### src/rtl/cbus_line_initiator.sv
// CBus whole-line initiator: one fill (WRAP) or writeback (INCR) burst per request.
// Optional watchdog enabled by defining CBUS_INITIATOR_TIMEOUT_EN (limit TIMEOUT_CYCLES).
package cbus_pkg;
  localparam logic [1:0] AXI_BURST_FIXED = 2'b00;
  localparam logic [1:0] AXI_BURST_INCR  = 2'b01;
  localparam logic [1:0] AXI_BURST_WRAP  = 2'b10;

  typedef struct packed {
    logic        valid;
    logic        is_write;
    logic [63:0] addr;
    logic [7:0]  len;
    logic [2:0]  size;
    logic [1:0]  burst;
    logic [63:0] data;
    logic [7:0]  strobe;
  } cbus_req_t;

  typedef struct packed {
    logic        ready;
    logic [63:0] data;
    logic        last;
  } cbus_resp_t;
endpackage

module cbus_line_initiator
  import cbus_pkg::*;
#(
  parameter int LINE_WORDS     = 4,
  parameter int TIMEOUT_CYCLES = 4096
) (
  input  logic                     clk,
  input  logic                     reset,
  input  logic                     req_valid,
  output logic                     req_ready,
  input  logic                     req_is_write,
  input  logic [63:0]              req_addr,
  input  logic [64*LINE_WORDS-1:0] req_wdata,
  output logic                     resp_valid,
  output logic [64*LINE_WORDS-1:0] resp_rdata,
  output logic                     resp_err,
  output cbus_req_t                oreq,
  input  cbus_resp_t               oresp,
  output logic [1:0]               o_dbg_state
);
  localparam int               IDX_W     = $clog2(LINE_WORDS);
  localparam int               LINE_W    = 64 * LINE_WORDS;
  localparam logic [IDX_W-1:0] LAST_IDX  = IDX_W'(LINE_WORDS - 1);
  localparam logic [63:0]      LINE_MASK = ~((64'd1 << (3 + IDX_W)) - 64'd1);

  localparam logic [1:0] S_IDLE = 2'd0;
  localparam logic [1:0] S_BUSY = 2'd1;
  localparam logic [1:0] S_DONE = 2'd2;

  if (LINE_WORDS < 2 || LINE_WORDS > 16 || (LINE_WORDS & (LINE_WORDS - 1)) != 0 ||
      TIMEOUT_CYCLES < 1) begin : g_bad_params
    $error("cbus_line_initiator: LINE_WORDS must be a power of two in 2..16");
  end

  // Handshakes: a request transfers on req_valid && req_ready at a rising edge;
  // a CBus beat transfers on oreq.valid && oresp.ready at a rising edge.
  logic [1:0]        r_state;
  logic              r_is_write;
  logic [63:3]       r_addr;
  logic [IDX_W-1:0]  r_start;
  logic [IDX_W-1:0]  r_k;
  logic              r_overrun;
  logic              r_resp_valid;
  logic [LINE_W-1:0] r_resp_rdata;
  logic              r_err;
  logic [63:0]       r_buf [LINE_WORDS];

  logic              w_accept;
  logic              w_beat;
  logic              w_timeout;
  logic [IDX_W-1:0]  w_wr_idx;
  logic [LINE_W-1:0] w_buf_flat;
  logic              w_unused_addr;

  assign w_accept      = (r_state == S_IDLE) && req_valid;
  assign w_beat        = (r_state == S_BUSY) && oresp.ready;
  assign w_wr_idx      = r_start + r_k;
  assign w_unused_addr = ^req_addr[2:0];

  always_ff @(posedge clk) begin
    if (!reset) begin
      r_state      <= S_IDLE;
      r_is_write   <= 1'b0;
      r_addr       <= '0;
      r_start      <= '0;
      r_k          <= '0;
      r_overrun    <= 1'b0;
      r_resp_valid <= 1'b0;
      r_resp_rdata <= '0;
      r_err        <= 1'b0;
    end else begin
      r_resp_valid <= 1'b0;
      if (w_timeout) r_err <= 1'b1;
      case (r_state)
        S_IDLE: begin
          if (w_accept) begin
            r_is_write <= req_is_write;
            r_addr     <= req_addr[63:3];
            r_start    <= req_addr[3+IDX_W-1:3];
            r_k        <= '0;
            r_overrun  <= 1'b0;
            r_state    <= S_BUSY;
          end
        end
        S_BUSY: begin
          if (oresp.ready) begin
            if (oresp.last) begin
              r_state <= S_DONE;
              if (r_overrun || (r_k != LAST_IDX)) r_err <= 1'b1;
            end else if (r_k == LAST_IDX) begin
              // Responder ran past the line: hold k and drop further data.
              r_overrun <= 1'b1;
              r_err     <= 1'b1;
            end else begin
              r_k <= r_k + IDX_W'(1);
            end
          end
        end
        S_DONE: begin
          r_resp_valid <= 1'b1;
          if (!r_is_write) r_resp_rdata <= w_buf_flat;
          r_state <= S_IDLE;
        end
        default: r_state <= S_IDLE;
      endcase
    end
  end

  // Line buffer carries no reset; its contents are only exposed after a full transaction.
  always_ff @(posedge clk) begin
    if (w_accept) begin
      for (int i = 0; i < LINE_WORDS; i++) r_buf[i] <= req_wdata[64*i +: 64];
    end else if (w_beat && !r_is_write && !r_overrun) begin
      r_buf[w_wr_idx] <= oresp.data;
    end
  end

  always_comb begin
    w_buf_flat = '0;
    for (int i = 0; i < LINE_WORDS; i++) w_buf_flat[64*i +: 64] = r_buf[i];
  end

  always_comb begin
    oreq = '0;
    if (r_state == S_BUSY) begin
      oreq.valid    = 1'b1;
      oreq.is_write = r_is_write;
      oreq.len      = 8'(LINE_WORDS - 1);
      oreq.size     = 3'd3;
      if (r_is_write) begin
        oreq.burst  = AXI_BURST_INCR;
        oreq.addr   = {r_addr, 3'b000} & LINE_MASK;
        oreq.data   = r_buf[r_k];
        oreq.strobe = 8'hff;
      end else begin
        // Critical word first: the responder wraps from the requested word.
        oreq.burst = AXI_BURST_WRAP;
        oreq.addr  = {r_addr, 3'b000};
      end
    end
  end

`ifdef CBUS_INITIATOR_TIMEOUT_EN
  logic [31:0] r_timeout_cnt;

  assign w_timeout = (r_state == S_BUSY) && (r_timeout_cnt + 32'd1 == 32'(TIMEOUT_CYCLES)) &&
                     !(oresp.ready && oresp.last);

  always_ff @(posedge clk) begin
    if (!reset) begin
      r_timeout_cnt <= '0;
    end else if (w_accept) begin
      r_timeout_cnt <= '0;
    end else if (r_state == S_BUSY) begin
      r_timeout_cnt <= r_timeout_cnt + 32'd1;
      if (w_timeout) begin
        $display("ERROR: CBus initiator timeout at %x", oreq.addr);
        $finish;
      end
    end
  end
`else
  assign w_timeout = 1'b0;
`endif

  assign req_ready   = (r_state == S_IDLE);
  assign resp_valid  = r_resp_valid;
  assign resp_rdata  = r_resp_rdata;
  assign resp_err    = r_err;
  assign o_dbg_state = r_state;

endmodule
### config.mk
export PLATFORM = asap7
export DESIGN_NAME = cbus_line_initiator
export DESIGN_NICKNAME = d
export VERILOG_FILES = /design/src/rtl/cbus_line_initiator.sv
export SDC_FILE = /design/constraint.sdc
export NUM_CORES = 1
export LEC_CHECK = 0
export ABC_CLOCK_PERIOD_IN_PS = 390
export BUFFER_PORTS_ARGS = -buffer_cell BUFx2_ASAP7_75t_R
export CAP_MARGIN = 20
export CELL_PAD_IN_SITES_DETAIL_PLACEMENT = 1
export CELL_PAD_IN_SITES_GLOBAL_PLACEMENT = 2
export CORE_ASPECT_RATIO = 0.8
export CORE_UTILIZATION = 37
export CORNER = BC
export CTS_BUF_LIST = BUFx4_ASAP7_75t_R
export DETAILED_ROUTE_END_ITERATION = 12
export GPL_TIMING_DRIVEN = 0
export PLACE_DENSITY = 0.95
export SYNTH_ARGS = -nofsm -noshare
export SYNTH_HDL_FRONTEND = slang
export SYNTH_SLANG_ARGS = --single-unit
### constraint.sdc
# times in ps, capacitances in fF
create_clock -name clk -period 390 [get_ports clk]
set_clock_uncertainty 5 [all_clocks]
set_input_delay 39 -clock clk [delete_from_list [all_inputs] [get_ports clk]]
set_output_delay 39 -clock clk [all_outputs]
set_load 10 [all_outputs]
==> summary.txt, run 1 <==
Status
  • Status: complete, no violations

Worst setup path
  • Critical Path Start Type: flop
  • Worst R2R Path Depth: 11
  • Crit-path cells: INVx4, NAND2x2, NOR2x1, BUFx3, BUFx3, OA21x2, BUFx2
  • Worst Setup SP: o_dbg_state[0]
  • Worst R2R Start: o_dbg_state[1]
  • Required @ worst endpoint: around 350 ps
  • Worst-path fanout max: 19
  • Critical Path Max Stage Delay: 54 ps
  • Most used cell, CP: BUFx3
  • WS Path Type: flop to primary output
  • CP max stage cell: DFFHQNx2
  • Arrival time of the worst setup path: 332 ps
  • CP endpoint kind: primary output

Global routing
  • Global-route wire length before repair: 24800 µm
  • GRT Total Usage: 0.176
  • Vias in the first global route: between 30000 and 40000
  • Remaining Overflow, GRT: 0
  • Largest net degree at the start of global routing: 20

Drt
  • Final wirelength: 20900 µm
  • Vias per cell: 7.90
  • Vias: approximately 45000
  • Initial drt markers: between 1000 and 1500
  • # DRC: 0
  • Pre-antenna DRT Iters: 6
  • Detailed-route wire length per cell: between 3 and 4 µm
  • Detail Route Antenna Nets: 0

Power
  • Internal Power: 0.00445 W
  • Switch Pwr: 0.00211 W
  • Clk network pwr share: 0.270
  • Power Density: 11400 nW/µm²
  • Leak Pwr: roughly 370 nW
  • Sequential cell fraction of total power: 0.434
  • Power, Total: 0.00656 W
  • Max IR drop VDD: approximately 3400 µV
  • Sw Ratio: 0.321
  • Comb pwr share: 0.296

Synthesis
  • Seq/Total Area, Yosys: 0.437
  • Yosys top cell by area: DFFHQNx1
  • Yosys reg bits: approximately 600
  • Avg Inst Size Synth: ~0.13 µm²
  • Largest cells by area after synthesis: DFFHQNx1 44%, OA211x2 13%, NAND2x1 10%
  • Xor-xnor portion of the synthesized cell area: 0.00124
  • FFs w/ async S/R, synth: 0
  • Unique masters post-synth: 25
  • Synthesized cell area: just under 400 µm²
  • Adder-Cell Fraction of Synth Area: 0
  • YS warnings: 1
  • Largest family of logic cells by synthesized area: compound AO/OA/AOI/OAI gates
  • Synth Flop Type: DFFHQNx1
  • Compound-Gate Fraction of Synth Area: 0.294
  • Synth top area share: 0.437
  • Simple-gate share of the synthesized area: 0.164
  • Mapped Cells: approximately 3000

Hold path
  • Worst hold stages: 6
  • Min-delay worst type: primary input to flop
  • Hold Crit Start: oresp[57]

Floorplan
  • Die area: roughly 1200 µm²
  • CORE AREA: ~1000 µm²
  • Core Rows: between 100 and 150
  • Starting Density: 0.372
  • Chip height: slightly above 30 µm
  • Chip Width: about 38 µm
  • I/O pin count: about 800

Timing
  • Setup Total Neg Slack: 0 ps
  • RSZ-0062 raised after global routing: no
  • Fin crit period: between 300 and 400 ps
  • Worst-margin pin slew: approximately 120 ps
  • Setup violators final: 0
  • Final period util: 0.964
  • Max Freq: 2.66 GHz
  • Max-slew violations: 0
  • Worst rel slew slack: 0.632
  • Final hold viol count: 0

Clock network
  • Num CTS Buffers: 100
  • Clk sinks: 583
  • Root Buffer: BUFx4
  • Clock slew at reported path FFs: 17 ps
  • Max H-tree Level: 3
  • Worst skew pair latency: between 90 and 100 ps
  • Clock buffer depth: 3
  • CTS tree: built

Finish
  • Antenna Cells: 0
  • Fill cells: between 8000 and 9000
  • Post-layout util: 0.551
  • Share of post-route cells with drive strength above 1: 0.628
  • Layout area overhead: 48.1%
  • Most frequent cells in the layout: 2495 x BUFx2, 582 x DFFHQNx1, 448 x NAND2x1, 448 x OA211x2, 394 x INVx1
  • Most common cell after layout, fill and taps aside: BUFx2
  • Nets@finish: between 5000 and 6000

Place
  • DP HPWL: approximately 12000 µm
  • Port Buffers: just under 800
  • Gpl congestion: 0.623

Flow run
  • Max_cap viols: 0
## area by class of cell
class / count / area (µm²) / share of cell area
tie cells: 10 / 0.437 / 0.000759
repair buffers: 2247 / 164 / 0.284
clock buffers: 133 / 13.6 / 0.0236
flip-flops and latches: 583 / 170 / 0.295
plain buffers: 302 / 23.2 / 0.0403
well taps: 268 / 7.81 / 0.0136
multi-input cells: 1765 / 178 / 0.310
inverters: 396 / 17.4 / 0.0302
clock inverters: 23 / 1.44 / 0.00251
## state kept, by name, summed over array words and instances (netlist names), named ones only
| name | count |
|---|---|
| r_buf | 256 |
| resp_rdata | 256 |
| r_addr | 61 |
| o_dbg_state | 2 |
| r_k | 2 |
| r_is_write | 1 |
| r_overrun | 1 |
| resp_err | 1 |
| resp_valid | 1 |
## worst paths after layout
| kind | endpoint | slack (ps) |
|---|---|---|
| max | oreq[63] | 14 |
| min | r_buf[0][56] | 9 |
| max reg2reg | r_buf[0][52] | 97 |
| min reg2reg | resp_rdata[207] | 47 |
## synthesized netlist by cell type (4+ instances only)
master	n
AND2x2	5
AND3x1	11
AO21x1	196
AO221x1	64
AO32x1	128
AOI21x1	4
BUFx2	250
BUFx3	45
BUFx6f	7
DFFHQNx1	583
INVx1	394
NAND2x1	449
NOR2x1	190
OA211x2	448
OA21x2	197
OR2x2	66
## per-layer routing
layer / part of all wire / track usage / wire length (µm)
M2: 0.30 / 0.375 / 6350
M4: 0.15 / 0.0842 / 3230
M6: 0.00043 / 0 / 9
M5: 0.061 / 0.0554 / 1270
M7: 0.00081 / 0 / 17
M3: 0.48 / 0.348 / 10000
## kinds of logic after synthesis
logic type | count (synthesis)
AOI/OAI and AO/OA | 1037
buffers and inverters | 698
other | 1
and+or+nand+nor | 725
xor gates and xnor gates | 3
DFF | 583
## critical path: cells and delay by family (launching register included)
family          cells  cell delay, ps
buf+inv             4              93
compound gates      1              26
simple gates        2              42
flops               1              54
## repair_timing
action                                  4_1_cts  5_1_grt
setup buffers                                 0        0
pin swaps                                     0        0
resized for setup                             1        3
endpoints found under the setup margin       18       59
hold endpoints to repair                    326      268
hold buffers                                857      603
## metrics by stage
step,setup WS (ps),instances,instance area (µm²),hold slack (ps)
2_1_floorplan,134,3056,389,33.5
3_3_place_gp,95.6,4111,455,42.2
3_5_place_dp,94.8,4111,455,42.2
4_1_cts,0.329,5124,532,-39.3
5_1_grt,3.88,5727,576,0.599
6_report,14.1,5727,576,9.00
## power groups by stage
stage	clock network, W	logic (W)	registers, W
final	0.00177	0.00194	0.00285
after detailed placement	0	0.00129	0.00289
after global routing	0.00182	0.00198	0.00285
after CTS	0.00170	0.00162	0.00283
after floorplan	0	0.00101	0.00285
after global placement	0	0.00128	0.00289
Note: power is estimated with default switching activity, not from simulation.
==> run 2, diff against run 1 <==
==> config.mk (replaced) <==
export PLATFORM = asap7
export DESIGN_NAME = cbus_line_initiator
export DESIGN_NICKNAME = d
export VERILOG_FILES = /design/src/rtl/cbus_line_initiator.sv
export SDC_FILE = /design/constraint.sdc
export NUM_CORES = 1
export LEC_CHECK = 0
export ABC_CLOCK_PERIOD_IN_PS = 400
export BUFFER_PORTS_ARGS = -buffer_cell BUFx2_ASAP7_75t_R
export CAP_MARGIN = 20
export CELL_PAD_IN_SITES_DETAIL_PLACEMENT = 1
export CELL_PAD_IN_SITES_GLOBAL_PLACEMENT = 2
export CORE_ASPECT_RATIO = 0.8
export CORE_UTILIZATION = 35
export CORNER = BC
export CTS_BUF_LIST = BUFx4_ASAP7_75t_R
export CTS_CLUSTER_DIAMETER = 50
export DETAILED_ROUTE_END_ITERATION = 12
export GPL_TIMING_DRIVEN = 0
export PLACE_DENSITY = 0.94
export SYNTH_ARGS = -nofsm -noshare
export SYNTH_HDL_FRONTEND = slang
export SYNTH_SLANG_ARGS = --single-unit
==> constraint.sdc (replaced) <==
# times in ps, capacitances in fF
create_clock -name clk -period 400 [get_ports clk]
set_clock_uncertainty 5 [all_clocks]
set_input_delay 40 -clock clk [delete_from_list [all_inputs] [get_ports clk]]
set_output_delay 40 -clock clk [all_outputs]
set_load 10 [all_outputs]
==> summary.txt, run 2 (synthesized netlist as in run 1, its figures left out) <==
Power
  • Comb pwr share: 0.287
  • Sequential cell fraction of total power: 0.432
  • Max IR drop VDD: 4310 µV
  • Power Density: 11200 nW/µm²
  • Internal Power: 0.00440 W
  • Leak Pwr: 366 nW
  • Clk network pwr share: 0.281
  • Sw Ratio: 0.313
  • Switch Pwr: roughly 0.002 W

Timing
  • Fin crit period: a little under 400 ps
  • Final hold viol count: 0
  • Worst-margin pin slew: between 100 and 150 ps
  • Setup slack after layout: 13.6 ps
  • RSZ-0062 raised after global routing: no
  • Max Freq: 2.59 GHz
  • Worst rel slew slack: 0.623
  • Setup Total Neg Slack: 0 ps
  • Final period util: 0.966
  • Setup violators final: 0
  • Max-slew violations: 0

Global routing
  • M2 Resource Use GR: 0.358
  • GRT Max-Usage Layer: M2
  • Vias in the first global route: 36700
  • Remaining Overflow, GRT: 0
  • Largest net degree at the start of global routing: 20
  • Global-route wire length before repair: roughly 25000 µm
  • GRT Total Usage: 0.168
  • M4 usage: 0.0933
  • GR Util M3: 0.329

Finish
  • Most frequent cells in the layout: 2413 x BUFx2, 582 x DFFHQNx1, 448 x NAND2x1, 448 x OA211x2, 394 x INVx1
  • Share of post-route cells with drive strength above 1: 0.623
  • Non-filler cells, final: 5661
  • Fill cells: roughly 8300
  • Reg area: 170 µm²
  • Most common cell after layout, fill and taps aside: BUFx2
  • Footprint of the multi-input gates: ~180 µm²
  • Layout area overhead: 46.9%
  • Antenna Cells: 0
  • Post-route cell area: approximately 570 µm²
  • Nets@finish: around 5700

Drt
  • Detail Route Antenna Nets: 0
  • Initial drt markers: 1022
  • Detailed-route wire length per cell: between 3 and 4 µm
  • Final wirelength: 20600 µm
  • Pre-antenna DRT Iters: 8
  • Vias: 44300
  • Vias per cell: 7.82
  • # DRC: 0

Floorplan
  • Die area: ~1200 µm²
  • Chip Width: ~40 µm
  • Chip height: roughly 32 µm
  • I/O pin count: 802
  • Starting Density: 0.352
  • Core Rows: between 100 and 150
  • CORE AREA: ~1100 µm²

Flow run
  • Max_cap viols: 0

Worst setup path
  • CP max stage cell: DFFHQNx2
  • Arrival time of the worst setup path: 341 ps
  • CP endpoint kind: primary output
  • Critical Path Start Type: flop
  • Required @ worst endpoint: between 300 and 400 ps
  • Critical Path Max Stage Delay: between 50 and 60 ps
  • Crit-path cells: INVx4, NAND2x2, NOR2x1, BUFx2, BUFx3, BUFx2, BUFx2
  • Worst-path fanout max: 19
  • Most used cell, CP: BUFx2
  • WS Path Type: flop to primary output

Place
  • Gpl congestion: 0.606
  • DP HPWL: between 10000 and 15000 µm
  • DP Cell Count: roughly 4000
  • Setup WS pre-CTS: between 100 and 150 ps
  • Port Buffers: approximately 790
  • Placed instance area: between 400 and 500 µm²

Clock network
  • Worst skew pair latency: slightly above 90 ps
  • CTS tree: built
  • Clk sinks: approximately 580
  • Max H-tree Level: 3
  • Clock buffer depth: 3
  • Num CTS Buffers: 102
  • Root Buffer: BUFx4
  • Clock slew at reported path FFs: approximately 15 ps
  • Postcts setup bufs: 0

Hold path
  • Min-delay worst type: primary input to flop

Status
  • Status: complete, no violations
[run 2: cell type report]
type                    instances  share of cell area
tie cells                      10            0.000765
well taps                     276              0.0141
multi-input cells            1765               0.312
clock buffers                 152              0.0271
flip-flops and latches        583               0.297
inverters                     396              0.0304
plain buffers                 302              0.0406
clock inverters                13             0.00135
repair buffers               2164               0.276
[run 2: final timing paths]
path	startpoint	endpoint	slack, ps	cells past startpoint
setup / recovery	o_dbg_state[0]	oreq[3]	14	7
hold / removal	req_wdata[208]	r_buf[3][16]	8	6
setup reg to reg	r_k[1]	r_buf[0][25]	107	8
hold reg to reg	r_k[1]	flop	46	1
[run 2: worst max-delay path: cells and delay by family (launching register included)]
| family | cells | cell delay (ps) |
|---|---|---|
| buf+inv | 5 | 128 |
| simple gates | 2 | 42 |
| flops | 1 | 54 |
[run 2: power by group through the flow]
stage | Clock (W) | Sequential, W | Combinational, W
2_1_floorplan | 0 | 0.00277 | 0.000983
3_3_place_gp | 0 | 0.00282 | 0.00125
3_5_place_dp | 0 | 0.00282 | 0.00127
4_1_cts | 0.00175 | 0.00276 | 0.00158
5_1_grt | 0.00186 | 0.00278 | 0.00188
6_report | 0.00180 | 0.00277 | 0.00184
[run 2: per-layer routing]
layer | wire length (µm) | vias to the layer above | part of all wire
M4 | 3350 | 946 | 0.16
M1 | - | 14900 | -
M7 | 19 | - | 0.00092
M3 | 9780 | 4779 | 0.47
M2 | 6360 | 23600 | 0.31
M5 | 1110 | 19 | 0.054
M6 | 7 | 6 | 0.00034
[run 2: per-stage QoR]
stage                     total power, W  utilization  hold WS (ps)
after floorplan                  0.00376            -          34.5
after global placement           0.00408        0.412          41.6
after detailed placement         0.00409        0.412          41.7
after CTS                        0.00609        0.483         -36.3
after global routing             0.00652        0.517        -0.208
final                            0.00642        0.517          8.15
[run 2: timing repair]
action / 4_1_cts / 5_1_grt
hold buffers: 858 / 519
gates resized for setup: 0 / 3
endpoints found under the hold margin: 326 / 267
endpoints found under the setup margin: 0 / 49
==> run 3, diff against run 2 <==
--- a/config.mk
+++ b/config.mk
@@ -16,7 +16,6 @@
 export CTS_BUF_LIST = BUFx4_ASAP7_75t_R
 export CTS_CLUSTER_DIAMETER = 50
 export DETAILED_ROUTE_END_ITERATION = 12
-export GPL_TIMING_DRIVEN = 0
 export PLACE_DENSITY = 0.94
 export SYNTH_ARGS = -nofsm -noshare
 export SYNTH_HDL_FRONTEND = slang
==> summary.txt, run 3 (synthesized netlist as in run 1, its figures left out) <==
Status
  • Status: complete, no violations

Worst setup path
  • Worst R2R Path Depth: 8
  • Worst Setup EP: oreq[93]
  • Worst-path fanout max: 62
  • Arrival time of the worst setup path: around 340 ps
  • Critical Path Start Type: flop
  • Reg-to-Reg End: r_buf[0][52]
  • CP endpoint kind: primary output
  • Worst Setup SP: o_dbg_state[1]
  • Worst R2R Start: o_dbg_state[1]
  • WS Path Type: flop to primary output
  • Required @ worst endpoint: ~360 ps
  • Worst reg-to-reg setup slack: a little under 60 ps

Finish
  • Non-filler cells, final: about 5500
  • Reg area: 170 µm²
  • Antenna Cells: 0
  • Share of post-route cells with drive strength above 1: 0.613
  • Most frequent cells in the layout: 2224 x BUFx2, 582 x DFFHQNx1, 448 x OA211x2
  • Post-layout util: 0.509
  • Most common cell after layout, fill and taps aside: BUFx2
  • Fill cells: around 8000
  • Nets@finish: about 5500
  • Layout area overhead: 44.4%
  • Footprint of the multi-input gates: around 180 µm²

Global routing
  • Global-route wire length before repair: between 20000 and 25000 µm
  • Remaining Overflow, GRT: 0
  • Vias in the first global route: roughly 35000
  • Largest net degree at the start of global routing: 147
  • GRT Total Usage: 0.144

Timing
  • Max-slew violations: 0
  • Final period util: 0.962
  • Worst rel slew slack: 0.0766
  • Setup violators final: 0
  • Setup Total Neg Slack: 0 ps
  • RSZ-0062 raised after global routing: no
  • Worst-margin pin slew: ~300 ps
  • Setup slack after layout: roughly 15 ps
  • Fin crit period: ~380 ps
  • Final hold viol count: 0
  • Max Freq: 2.60 GHz

Drt
  • Detailed-route wire length per cell: approximately 3.4 µm
  • Pre-antenna DRT Iters: 5
  • Vias: about 42000
  • Detail Route Antenna Nets: 0
  • # DRC: 0
  • Final wirelength: ~19000 µm
  • Vias per cell: roughly 7.7
  • Initial drt markers: ~1200

Floorplan
  • Die area: around 1200 µm²
  • Core Rows: 110
  • Starting Density: 0.352
  • Chip Width: about 39 µm
  • CORE AREA: between 1000 and 1500 µm²
  • I/O pin count: ~800
  • Chip height: between 30 and 40 µm

Power
  • Power Density: ~11000 nW/µm²
  • Max IR drop VDD: around 3300 µV
  • Power, Total: around 0.0064 W
  • Leak Pwr: around 360 nW

Clock network
  • Clock slew at reported path FFs: roughly 15 ps
  • Num CTS Buffers: 101
  • CTS tree: built
  • Max H-tree Level: 3
  • Clock buffer depth: 3
  • Clk sinks: between 500 and 600
  • Worst skew pair latency: between 90 and 100 ps
  • Root Buffer: BUFx4

Flow run
  • Max_cap viols: 0

Hold path
  • Min-delay worst type: primary input to flop

Place
  • Setup WS pre-CTS: between 100 and 150 ps
  • DP HPWL: roughly 9700 µm
  • DP Cell Count: between 3000 and 4000
  • Port Buffers: between 700 and 800
  • Gpl congestion: between 0.5 and 0.6
==> run 3: cell types whose count changed in the layout (fill, tap and decap cells not counted), moves of 2 or more <==
cell and delta:
INVx2 +4, BUFx4 -3, AND3x1 -3, AO21x1 -2
BUFx3 +4, AO21x2 +2, NOR2x2 +2, AND3x4 +2
BUFx2 -189, BUFx6f +16, NAND2x1 -2, NAND2x2 +2
==> run 3: how the worst min path moves through the flow <==
stage                               from              to  slack [ps]  cells after the start
after floorplan                 oresp[0]  o_dbg_state[1]          34                      1
after global placement          resp_err        resp_err          42                      2
after detailed placement        resp_err        resp_err          43                      2
after CTS                 req_wdata[200]     r_buf[3][8]         -37                      3
after global routing      req_wdata[170]    r_buf[2][42]         0.9                      6
final                     req_wdata[170]    r_buf[2][42]          10                      6
==> run 3: metrics by stage <==
step / instance area, µm² / hold WS [ps]
floorplan: 389 / 34.5
global placement: 441 / 41.6
detailed placement: 441 / 42.6
CTS: 516 / -37.3
global route: 562 / 0.913
finish: 562 / 10.5
==> run 3: worst max-delay path: stages, from the launching register on <==
cell,delay (ps)
DFFHQNx1,66
NAND2x2,35
BUFx6f,29
NOR2x1,24
BUFx2,32
==> run 3: final cells by class <==
type | instances | share of cell area
flip-flops and latches | 583 | 0.303
clock buffers | 148 | 0.0269
repair buffers | 2300 | 0.303
well taps | 276 | 0.0143
multi-input cells | 1766 | 0.319
inverters | 396 | 0.0310
clock inverters | 19 | 0.00215
tie cells | 10 | 0.000778
==> run 3: what timing repair did <==
item	CTS	global route
hold buffers	816	621
endpoints found under the hold margin	326	272
gates resized for setup	0	2
endpoints found under the setup margin	0	20
setup buffers	0	1
==> run 3: metal layers <==
layer,track usage,up-vias,wire [µm]
M6,0,0,8
M7,0,-,0
M5,0.0435,16,1030
M3,0.284,4292,9190
M2,0.292,22400,5270
M4,0.0853,894,3100
M1,-,14600,-
==> run 3: where the power goes <==
group	leakage (nW)	total [W]	internal (W)	switching (W)
clock	12.0	0.00181	0.000888	0.000926
combinational	253	0.00182	0.000986	0.000830
sequential	93.3	0.00276	0.00252	0.000241
